**src/rtl/full_mat_sched.sv**
```systemverilog
// -----------------------------------------------------------------------------
// full_mat_sched
//
// Purpose:
//   Schedules and sequences jobs for the shared 6x6 matrix-multiply datapath
//   (full_mat) on behalf of two requesters.
//   - Round-robin arbitration grants the datapath to one requester at a time.
//   - Each job runs through the same sequence:
//       CLEAR : the datapath counter is reset.
//       RUN   : the datapath is enabled for the job length.
//       DONE  : the result is captured and the granted requester gets a done
//               pulse.
//   - Operand steering is done at the top level using the one-hot grant.
//
// Ports:
//   clk          in   system clock
//   rst_n        in   synchronous active-low reset
//   req[1:0]     in   per-requester job request (level, held until done)
//   req_mode[1:0]in   per-requester mode, 1 = matrix, 0 = parallel; sampled at grant
//   gnt[1:0]     out  one-hot grant, held from grant through the DONE cycle
//   done[1:0]    out  one-cycle job-complete pulse to the granted requester
//   busy         out  high whenever the sequencer is not idle
//   fm_rst       out  datapath reset (during reset and CLEAR)
//   fm_en        out  datapath enable (RUN only)
//   fm_mat_mode  out  latched job mode, valid CLEAR through DONE
//   res_capture  out  one-cycle pulse in DONE; datapath result valid then
// -----------------------------------------------------------------------------
module full_mat_sched #(
    parameter int N        = 6,
    parameter int MULT_LAT = 4
) (
    input  logic       clk,
    input  logic       rst_n,
    input  logic [1:0] req,
    input  logic [1:0] req_mode,
    output logic [1:0] gnt,
    output logic [1:0] done,
    output logic       busy,
    output logic       fm_rst,
    output logic       fm_en,
    output logic       fm_mat_mode,
    output logic       res_capture
);

    localparam int MAT_LEN = N + MULT_LAT + 2;
    localparam int PAR_LEN = MULT_LAT + 2;
    localparam int CNT_W   = $clog2(MAT_LEN + 1);

    typedef enum logic [1:0] {
        S_IDLE,
        S_CLEAR,
        S_RUN,
        S_DONE
    } state_t;

    state_t             state_q, state_d;
    logic [CNT_W-1:0]   cnt_q, cnt_d;
    logic [1:0]         gnt_q, gnt_d;
    logic               mode_q, mode_d;
    // Index of the requester served last; the other one wins a tie.
    logic               last_q, last_d;
    logic [1:0]         done_q, done_d;
    logic               busy_q, busy_d;
    logic               fm_rst_q, fm_rst_d;
    logic               fm_en_q, fm_en_d;
    logic               res_capture_q, res_capture_d;

    logic               winner;
    logic [CNT_W-1:0]   len_m1;

    // Terminal count of RUN for the latched job mode.
    assign len_m1 = mode_q ? CNT_W'(MAT_LEN - 1) : CNT_W'(PAR_LEN - 1);

    always_comb begin
        // NOTE: every signal driven here gets a default first so no path
        // leaves it unassigned; a missing default would infer a latch.
        state_d       = state_q;
        cnt_d         = cnt_q;
        gnt_d         = gnt_q;
        mode_d        = mode_q;
        last_d        = last_q;
        // A single requester always wins; with both pending, the one not
        // served last wins.
        winner        = (req == 2'b11) ? ~last_q : req[1];

        unique case (state_q)
            S_IDLE: begin
                gnt_d  = 2'b00;
                mode_d = 1'b0;
                if (req != 2'b00) begin
                    gnt_d   = winner ? 2'b10 : 2'b01;
                    mode_d  = req_mode[winner];
                    state_d = S_CLEAR;
                end
            end
            S_CLEAR: begin
                cnt_d   = '0;
                state_d = S_RUN;
            end
            S_RUN: begin
                if (cnt_q == len_m1) begin
                    state_d = S_DONE;
                end else begin
                    cnt_d = cnt_q + CNT_W'(1);
                end
            end
            S_DONE: begin
                last_d  = gnt_q[1];
                gnt_d   = 2'b00;
                mode_d  = 1'b0;
                state_d = S_IDLE;
            end
            default: state_d = S_IDLE;
        endcase

        // Outputs are registered: decode them from the next state so they
        // line up with the state they describe.
        busy_d        = (state_d != S_IDLE);
        fm_rst_d      = (state_d == S_CLEAR);
        fm_en_d       = (state_d == S_RUN);
        res_capture_d = (state_d == S_DONE);
        done_d        = (state_d == S_DONE) ? gnt_d : 2'b00;
    end

    // NOTE: sequential state uses non-blocking assignments so every flop
    // samples the pre-edge values regardless of statement order.
    always_ff @(posedge clk) begin
        if (!rst_n) begin
            state_q       <= S_IDLE;
            cnt_q         <= '0;
            gnt_q         <= 2'b00;
            mode_q        <= 1'b0;
            last_q        <= 1'b1;
            done_q        <= 2'b00;
            busy_q        <= 1'b0;
            fm_rst_q      <= 1'b1;
            fm_en_q       <= 1'b0;
            res_capture_q <= 1'b0;
        end else begin
            state_q       <= state_d;
            cnt_q         <= cnt_d;
            gnt_q         <= gnt_d;
            mode_q        <= mode_d;
            last_q        <= last_d;
            done_q        <= done_d;
            busy_q        <= busy_d;
            fm_rst_q      <= fm_rst_d;
            fm_en_q       <= fm_en_d;
            res_capture_q <= res_capture_d;
        end
    end

    assign gnt         = gnt_q;
    assign done        = done_q;
    assign busy        = busy_q;
    assign fm_rst      = fm_rst_q;
    assign fm_en       = fm_en_q;
    assign fm_mat_mode = mode_q;
    assign res_capture = res_capture_q;

endmodule

```
**config.mk**
```make
export PLATFORM = asap7
export DESIGN_NAME = full_mat_sched
export DESIGN_NICKNAME = d
export VERILOG_FILES = /design/src/rtl/full_mat_sched.sv
export SDC_FILE = /design/constraint.sdc
export NUM_CORES = 1
export LEC_CHECK = 0
export BUFFER_PORTS_ARGS = -buffer_cell BUFx2_ASAP7_75t_R
export CAP_MARGIN = 20
export CORE_MARGIN = 3
export CORE_UTILIZATION = 50
export CORNER = BC
export DETAILED_ROUTE_END_ITERATION = 12
export MAX_ROUTING_LAYER = M5
export PLACE_DENSITY = 0.85
export REMOVE_ABC_BUFFERS = 1
export SETUP_SLACK_MARGIN = 40.0
export SYNTH_ARGS = -nofsm -noshare
export SYNTH_HDL_FRONTEND = slang
export SYNTH_SLANG_ARGS = --single-unit
```
**constraint.sdc**
```tcl
# times in ps, capacitances in fF
create_clock -name clk -period 173 [get_ports clk]
set_clock_uncertainty 10 [all_clocks]
set_input_delay 34.6 -clock clk [delete_from_list [all_inputs] [get_ports clk]]
set_output_delay 34.6 -clock clk [all_outputs]
set_load 0.5 [all_outputs]
```
==> results.json, run 1 <==
{
  "status": "complete, no violations",
  "gp_congestion": 0.535,
  "setup_viol": 0,
  "grt_max_degree": 10,
  "path_max_fanout": 5,
  "fin_util_pct": 78.2,
  "core-area_um2": 20.3,
  "rsz0062_at_grt": "true",
  "r2r_slack_ps": 22,
  "worstHoldPathType": "in2reg",
  "clk-insertion-delay-late_ps": 33,
  "cts_made_buffers": 3,
  "fillers": 81,
  "required_ps": 191,
  "num_antenna_cells": 0,
  "nNetsFinal": 133,
  "io_pins": 15,
  "first_global_vias": 920,
  "die-area_um2": 116,
  "dr_total_vias": 927,
  "cp-start-kind": "flip-flop",
  "setup_ws_ps": 21.8,
  "htreeDepth": 1,
  "grt_pass1_wl_um": 418,
  "rows": 16,
  "path_class": "reg2reg",
  "crit_start": "state_q[1]$_SDFF_PN0_",
  "die_h_um": 10.8,
  "hpwl_um": 186,
  "p_per_area_nw_per_um2": 23800,
  "ys_seq_elements": 16,
  "start_util_pct": 55.7,
  "end_kind": "flip-flop",
  "cts_root_buffer": "BUFx2",
  "cts_buffer_depth": 2,
  "wl_m4_um": 34,
  "die_w_um": 10.8,
  "fmax_ghz": 6.61,
  "cap_violations": 0,
  "seq_area_frac_synth_pct": 41.3,
  "synth_warnings": 1,
  "slew_viol_final": 0,
  "r2r_start": "state_q[1]$_SDFF_PN0_",
  "arrival_ps": 169,
  "wl_per_cell_um": 1.68,
  "area_growth_pct": 40.4,
  "drc": 0,
  "wirelength_um": 265,
  "avgViaCountPerCell": 5.87,
  "timing.final.crit_share_pct": 87.4,
  "route.layer.m2.wl_um": 87,
  "timing.slew.headroom_pct": 89.9,
  "drive_gt1_share_pct": 54.8,
  "total_power_w": 0.000378,
  "holdWs_ps": 8.64,
  "vdd.ir_drop.worst_mv": 6.36,
  "ant_nets": 0,
  "worst_slew_pin_slew_ps": 32.3,
  "leakagePower_nw": 11.3,
  "period_needed_ps": 151,
  "tritoncts": "built",
  "setup-tns-final_ps": 0,
  "hold_violations": 0,
  "clkTransAtPathRegs_ps": 22,
  "synth_area_per_cell_um2": 0.128,
  "port_buffers": 14,
  "hold_buffers": 0,
  "grt_usage_pct": 3.75,
  "drtIter0Drc": 10,
  "synthDistinctLibCells": 25,
  "wl_m3_um": 132,
  "worstHoldStart": "rst_n",
  "post-place-ws_ps": 13.3,
  "grt_overflow_total": 0,
  "synth_cells": 88,
  "syn-cell-area_um2": 11.3,
  "dr.pass1.iters": 4,
  "cts_sinks": 16
}
## worst paths after layout
kind	cells past startpoint	to
min reg2reg	2	gnt[0]$_SDFF_PN0_
min	2	gnt[1]$_SDFF_PN0_
max reg2reg	4	state_q[0]$_SDFF_PN0_
max	4	state_q[0]$_SDFF_PN0_
## logic make-up (layout without fill, tap and decap cells)
| kind of cell | Yosys count | after routing | share of synthesized area [%] |
|---|---|---|---|
| compound gates | 28 | 28 | 28.4 |
| flops | 16 | 16 | 41.3 |
| xor+xnor | 1 | 1 | 1.55 |
| simple gates | 22 | 22 | 19.0 |
| buf+inv | 21 | 59 | 9.81 |
## cell type report
class / instances / area, um2 / share of cell area, %
Sequential cell: 16 / 4.68 / 29.5
Tap cell: 32 / 0.933 / 5.88
Clock buffer: 4 / 0.335 / 2.11
Inverter: 18 / 0.831 / 5.24
Timing Repair Buffer: 37 / 3.46 / 21.8
Multi-Input combinational cell: 51 / 5.63 / 35.5
## where the power goes
part            total, W  switching [W]  internal (W)
logic           0.000127      0.0000531     0.0000743
registers       0.000166     0.00000897      0.000157
clock network  0.0000844      0.0000470     0.0000374
## state kept, by name, indices dropped and copies added, names as in the netlist
| name | cells |
|---|---|
| busy | 1 |
| cnt_q | 4 |
| done | 2 |
| fm_en | 1 |
| fm_mat_mode | 1 |
| fm_rst | 1 |
| gnt | 2 |
| last_q | 1 |
| res_capture | 1 |
| state_q | 2 |
## stage by stage
stage,cell area [um2],std cells
finish,15.9,158
global route,15.9,158
CTS,15.6,156
detailed placement,13.7,140
global placement,13.7,140
floorplan,11.0,85
## synthesized netlist by cell type (all sizes together)
library cell	instances	share of area, %
INV	18	7.2
DFFHQN	16	41
AO21	7	5.4
OA21	7	6.3
AND2	5	4.9
AND3	4	3.1
OA211	4	4.1
AND4	3	2.7
AO32	3	3.1
BUF	3	2.6
OR2	3	2.6
AO22	2	2.3
NAND2	2	1.5
NOR2	2	1.5
OAI21	2	2.1
OR3	2	1.5
AND5	1	1.0
AO31	1	2.1
AOI21	1	1.0
OA31	1	1.9
XOR2	1	1.5
## metal layers
layer	part of all wire (%)	vias to the layer above	GRT usage, %
M4	13	13	2.02
M6	0	0	-
M1	-	373	-
M2	33	482	4.96
M5	4.2	0	1.07
M7	0	-	-
M3	50	59	5.98
## repair_timing
action	4_1_cts	5_1_grt
pin swaps	11	5
endpoints found under the setup margin	21	24
setup buffers	12	2
gates resized for setup	18	2
## layout by cell type, fill, tap and decap left out, types with 2 or more instances in the layout
master	n
AND4x1	2
OR2x2	2
NOR2x1	2
INVx2	3
BUFx2	8
BUFx6f	5
OA21x2	7
AND2x4	2
OA211x2	4
AND3x1	4
AND2x2	3
BUFx3	27
AO22x2	2
NAND2x1	2
INVx1	15
AO32x1	3
AO21x1	7
OR3x1	2
OAI21x1	2
DFFHQNx1	15
## worst max-delay path: stages (launching register included)
cell and delay, ps:
DFFHQNx1 49, INVx2 16, AND2x2 21, AND4x2 31
OA21x2 18
Power figures use the tool's default switching activity.
==> run 2, diff against run 1 <==
REMOVE_ABC_BUFFERS = default   (was 1)
==> results.json, run 2 (same netlist as run 1, synthesis figures left out) <==
{
  "status": "complete, no violations",
  "gp_congestion": 0.538,
  "clkTransAtPathRegs_ps": 22,
  "area_growth_pct": 41.8,
  "io_pins": 15,
  "cts_made_buffers": 3,
  "r2r_start": "state_q[1]$_SDFF_PN0_",
  "rows": 16,
  "setup_viol": 0,
  "cp-start-kind": "flip-flop",
  "largest_reg_flops": 4,
  "largest_register": "cnt_q",
  "leakagePower_nw": 11.9,
  "nNetsFinal": 133,
  "p_int_w": 0.000267,
  "grt_pass1_wl_um": 424,
  "worst_slew_pin_slew_ps": 37.8,
  "grt_max_degree": 15,
  "clk-insertion-delay-late_ps": 33,
  "pwr-share-seq_pct": 44.6,
  "final_cell_mix": "27 x BUFx3, 12 x INVx1, 12 x DFFHQNx1",
  "vdd.ir_drop.worst_mv": 7.26,
  "tritoncts": "built",
  "fillers": 83,
  "end_kind": "flip-flop",
  "final_common_cell": "BUFx3",
  "path_class": "reg2reg",
  "start_util_pct": 55.7,
  "wirelength_um": 280,
  "cts_root_buffer": "BUFx2",
  "drive_gt1_share_pct": 59.5,
  "syn-num-nets": 94,
  "ant_nets": 0,
  "die-area_um2": 116,
  "fmax_ghz": 6.55,
  "wl_per_cell_um": 1.77,
  "hold_buffers": 0,
  "hpwl_um": 176,
  "maxUsedRoutingLayer": "M5",
  "rsz0062_at_grt": "true",
  "power.share.clock_pct": 22.6,
  "num_antenna_cells": 0,
  "drtIter0Drc": 16,
  "cts_buffer_depth": 2,
  "die_w_um": 10.8,
  "first_global_vias": 895,
  "grt_overflow_total": 0,
  "cap_violations": 0,
  "pwr-share-comb_pct": 32.7,
  "slew_viol_final": 0,
  "dr_total_vias": 957,
  "required_ps": 189,
  "cts_sinks": 16,
  "arrival_ps": 168,
  "period_needed_ps": 153,
  "timing.slew.headroom_pct": 88.2,
  "multi_input_area_um2": 5.69,
  "crit_start": "state_q[1]$_SDFF_PN0_",
  "p_per_area_nw_per_um2": 23500,
  "setup-tns-final_ps": 0,
  "grt_usage_pct": 3.74,
  "worstHoldPathType": "in2reg",
  "port_buffers": 14,
  "worstHoldStart": "rst_n",
  "seq_area_um2": 4.72,
  "dr.pass1.iters": 3,
  "dp_cells": 134,
  "timing.final.crit_share_pct": 88.2,
  "core-area_um2": 20.3,
  "route.layer.m2.wl_um": 86,
  "avgViaCountPerCell": 6.06,
  "wl_m3_um": 154,
  "hold_violations": 0,
  "die_h_um": 10.8,
  "final_cells": 158,
  "htreeDepth": 1,
  "switchingPower_w": 0.000110,
  "path_max_fanout": 6,
  "swShare_pct": 29.2,
  "wl_m4_um": 32,
  "drc": 0
}
run 2: changes by cell type in the layout (fill, tap and decap cells not counted):
cell      delta
INVx3        +1
AND2x2       -1
INVx1        -3
DFFHQNx2     +3
DFFHQNx1     -3
INVx2        +2
AND2x4       +1
run 2: power by group through the flow:
stage          registers [W]  logic (W)  clock network, W
6_report            0.000168   0.000123         0.0000850
3_5_place_dp        0.000174  0.0000869                 0
4_1_cts             0.000168   0.000117         0.0000839
3_3_place_gp        0.000174  0.0000862                 0
2_1_floorplan       0.000174  0.0000689                 0
5_1_grt             0.000168   0.000128         0.0000905
run 2: final timing paths:
kind                                         endpoint  slack (ps)  cells after the start
worst max-delay path            cnt_q[1]$_SDFFE_PN0P_          20                      5
worst min-delay path                gnt[1]$_SDFF_PN0_          15                      2
worst max register to register  cnt_q[1]$_SDFFE_PN0P_          20                      5
worst min register to register      gnt[0]$_SDFF_PN0_          40                      2
run 2: critical path, stage by stage, from the launching register on:
cell      delay [ps]
DFFHQNx2          54
INVx3             13
BUFx6f            15
OA21x2            16
AO31x2            16
OA211x2           19
run 2: per-layer routing:
metal / vias to the layer above / GRT usage (%)
M7: - / -
M6: 0 / -
M5: 0 / 0.643
M4: 13 / 2.13
M3: 59 / 6.44
M2: 512 / 4.69
M1: 373 / -
run 2: repair_timing:
item	4_1_cts	5_1_grt
setup endpoints to repair	23	24
gates resized for setup	15	3
setup buffers	19	1
pin swaps	7	13
run 2: stage by stage:
step           instance area (um2)  hold slack (ps)  power, W  setup slack, ps  util [%]
6_report                      16.0             14.5  0.000376             20.4      79.0
5_1_grt                       16.0             13.9  0.000387             19.6      79.0
4_1_cts                       15.9             14.1  0.000369             22.7      78.2
3_5_place_dp                  13.4             37.1  0.000261             11.4      65.9
3_3_place_gp                  13.4             35.1  0.000260             13.3      65.9
2_1_floorplan                 11.5             28.2  0.000242             13.2         -
run 2: area by class of cell:
type / count / area share, %
Multi-Input combinational cell: 51 / 35.5
Timing Repair Buffer: 37 / 21.6
Sequential cell: 16 / 29.5
Tap cell: 32 / 5.82
Clock buffer: 4 / 2.09
Inverter: 18 / 5.55
==> run 3, diff against run 2 <==
ABC_AREA = 1   (was default)
PLACE_DENSITY = 0.84   (was 0.85)
==> results.json, run 3 <==
{
  "rr_worst_depth": 7,
  "grt_overflow_total": 0,
  "synth_xor_xnor_area_share_pct": 1.29,
  "setup-tns-final_ps": 0,
  "hold_buffers": 0,
  "rsz0062_at_grt": "true",
  "num_antenna_cells": 0,
  "status": "complete, no violations",
  "worstHoldPathType": "in2reg",
  "area_growth_pct": 40.0,
  "slowest_stage": "DFFHQNx1",
  "synthDistinctLibCells": 20,
  "synth_common_cells": "18 x NAND2x1, 17 x INVx1, 16 x DFFHQNx1",
  "synthSimpleGateAreaFrac_pct": 33.2,
  "required_ps": 186,
  "netlist.area_leader.share_pct": 37.5,
  "worst_slew_pin_slew_ps": 35.1,
  "cp-start-kind": "flip-flop",
  "cts_buffer_depth": 2,
  "fmax_ghz": 6.34,
  "clk-insertion-delay-late_ps": 33,
  "rows": 17,
  "path_max_fanout": 4,
  "synth_area_per_cell_um2": 0.122,
  "synth_compound_area_share_pct": 17.7,
  "grt_pass1_wl_um": 395,
  "cp_slowest_stage_delay_ps": 45,
  "vdd.ir_drop.worst_mv": 9.11,
  "seq_area_frac_synth_pct": 37.5,
  "synth_area_leaders": "DFFHQNx1 38%, NAND2x1 13%, AOI21x1 8.4%",
  "setup_viol": 0,
  "maxUsedRoutingLayer": "M5",
  "hpwl_um": 181,
  "timing.final.crit_share_pct": 91.2,
  "first_global_vias": 902,
  "drive_gt1_share_pct": 47.9,
  "design_area_um2": 17.4,
  "synth_flop_cell": "DFFHQNx1",
  "route.layer.m2.wl_um": 88,
  "slew_viol_final": 0,
  "synth_top_area_cell": "DFFHQNx1",
  "synth_cells": 102,
  "tritoncts": "built",
  "ant_nets": 0,
  "leakagePower_nw": 11.9,
  "cap_violations": 0,
  "crit_top_cell": "AOI21x1",
  "grt_max_degree": 10,
  "setup_ws_ps": 15.3,
  "cts_sinks": 16,
  "multi_input_area_um2": 6.68,
  "ys_seq_elements": 16,
  "fin_util_pct": 77.2,
  "cts_made_buffers": 3,
  "syn-num-nets": 108,
  "start_util_pct": 55.1,
  "synth_warnings": 1,
  "avgViaCountPerCell": 5.13,
  "nNetsFinal": 151,
  "arrival_ps": 171,
  "dr_total_vias": 913,
  "syn-cell-area_um2": 12.4,
  "path_class": "reg2reg",
  "die-area_um2": 121,
  "drtIter0Drc": 5,
  "worst-path-stages": 7,
  "wirelength_um": 262,
  "wl_per_cell_um": 1.47,
  "end_kind": "flip-flop",
  "synthAdderAreaFrac_pct": 0,
  "cts_root_buffer": "BUFx2",
  "post-place-ws_ps": 10.5,
  "grt_usage_pct": 3.29,
  "wl_m4_um": 21,
  "drc": 0,
  "largest_register": "cnt_q",
  "placed_area_um2": 14.6,
  "die_w_um": 11.0,
  "timing.slew.headroom_pct": 89.0,
  "dr.pass1.iters": 2,
  "io_pins": 15,
  "hold_violations": 0,
  "fillers": 95,
  "htreeDepth": 1,
  "p_per_area_nw_per_um2": 20400,
  "wl_m3_um": 138,
  "critical-path-top-delay-family": "flip-flops",
  "crit_chain": "BUFx3 -> NAND2x2 -> AND2x4 -> INVx4 -> AOI21x1 -> NAND2x1 -> AOI21x1",
  "crit_buf_inv": 2,
  "async_flop_share_pct": 0,
  "core-area_um2": 22.6,
  "final_common_cell": "BUFx3",
  "gp_congestion": 0.498,
  "synth_comb_area_leader": "simple AND/OR/NAND/NOR gates",
  "largest_reg_flops": 4,
  "hold_path_depth": 2,
  "yosysMostFrequentCell": "NAND2x1",
  "period_needed_ps": 158,
  "die_h_um": 11.0,
  "clkTransAtPathRegs_ps": 22,
  "seq_area_um2": 4.71,
  "final_cell_mix": "33 x BUFx3, 16 x NAND2x1, 15 x INVx1",
  "port_buffers": 14
}
==> run 3: cell count changes after synthesis, moves of 4 or more <==
cell	delta
OA211x2	-4
AOI21x1	+8
OAI21x1	+4
OA21x2	-6
NAND2x1	+16
NOR2x1	+6
==> run 3: timing repair <==
action	CTS	global route
endpoints found under the setup margin	23	25
resized for setup	14	2
setup buffers	15	9
endpoints found under the hold margin	0	0
pin swaps	10	5
==> run 3: path summary, 6_finish.rpt <==
check / endpoint / from / slack, ps
worst max-delay path: cnt_q[3]$_SDFFE_PN0P_ / state_q[1]$_SDFF_PN0_ / 15
worst max register to register: cnt_q[3]$_SDFFE_PN0P_ / state_q[1]$_SDFF_PN0_ / 15
worst min register to register: last_q$_SDFFE_PN1P_ / last_q$_SDFFE_PN1P_ / 37
worst min-delay path: fm_rst$_SDFF_PN1_ / rst_n / 2
==> run 3: where the power goes <==
group / leakage [nW] / total (W) / switching (W) / internal, W
Clock: 0.217 / 0.0000850 / 0.0000476 / 0.0000374
Sequential: 2.67 / 0.000159 / 0.00000706 / 0.000152
Combinational: 8.99 / 0.000112 / 0.0000544 / 0.0000578
==> run 3: metal layers <==
layer | global-route usage (%) | vias up
M7 | - | -
M6 | - | 0
M2 | 4.68 | 474
M3 | 4.98 | 38
M1 | - | 389
M4 | 1.08 | 12
M5 | 1.61 | 0
==> run 3: layout make-up <==
type                            instances  area share (%)
Clock buffer                            4            1.93
Inverter                               23            6.62
Multi-Input combinational cell         61            38.4
Sequential cell                        16            27.1
Tap cell                               34            5.70
Timing Repair Buffer                   40            20.4
==> run 3: cell families (layout without fill, tap and decap cells) <==
family | count (synthesis) | in the layout
flops | 16 | 16
buf+inv | 25 | 67
simple gates | 40 | 40
xor+xnor | 1 | 1
compound gates | 20 | 20
==> run 3: stage by stage <==
stage / hold WS, ps / power [W] / cells
finish: 1.65 / 0.000356 / 178
global route: 0.807 / 0.000365 / 178
CTS: 1.64 / 0.000342 / 169
detailed placement: 35.3 / 0.000235 / 150
global placement: 35.6 / 0.000234 / 150
floorplan: 28.2 / 0.000222 / 102
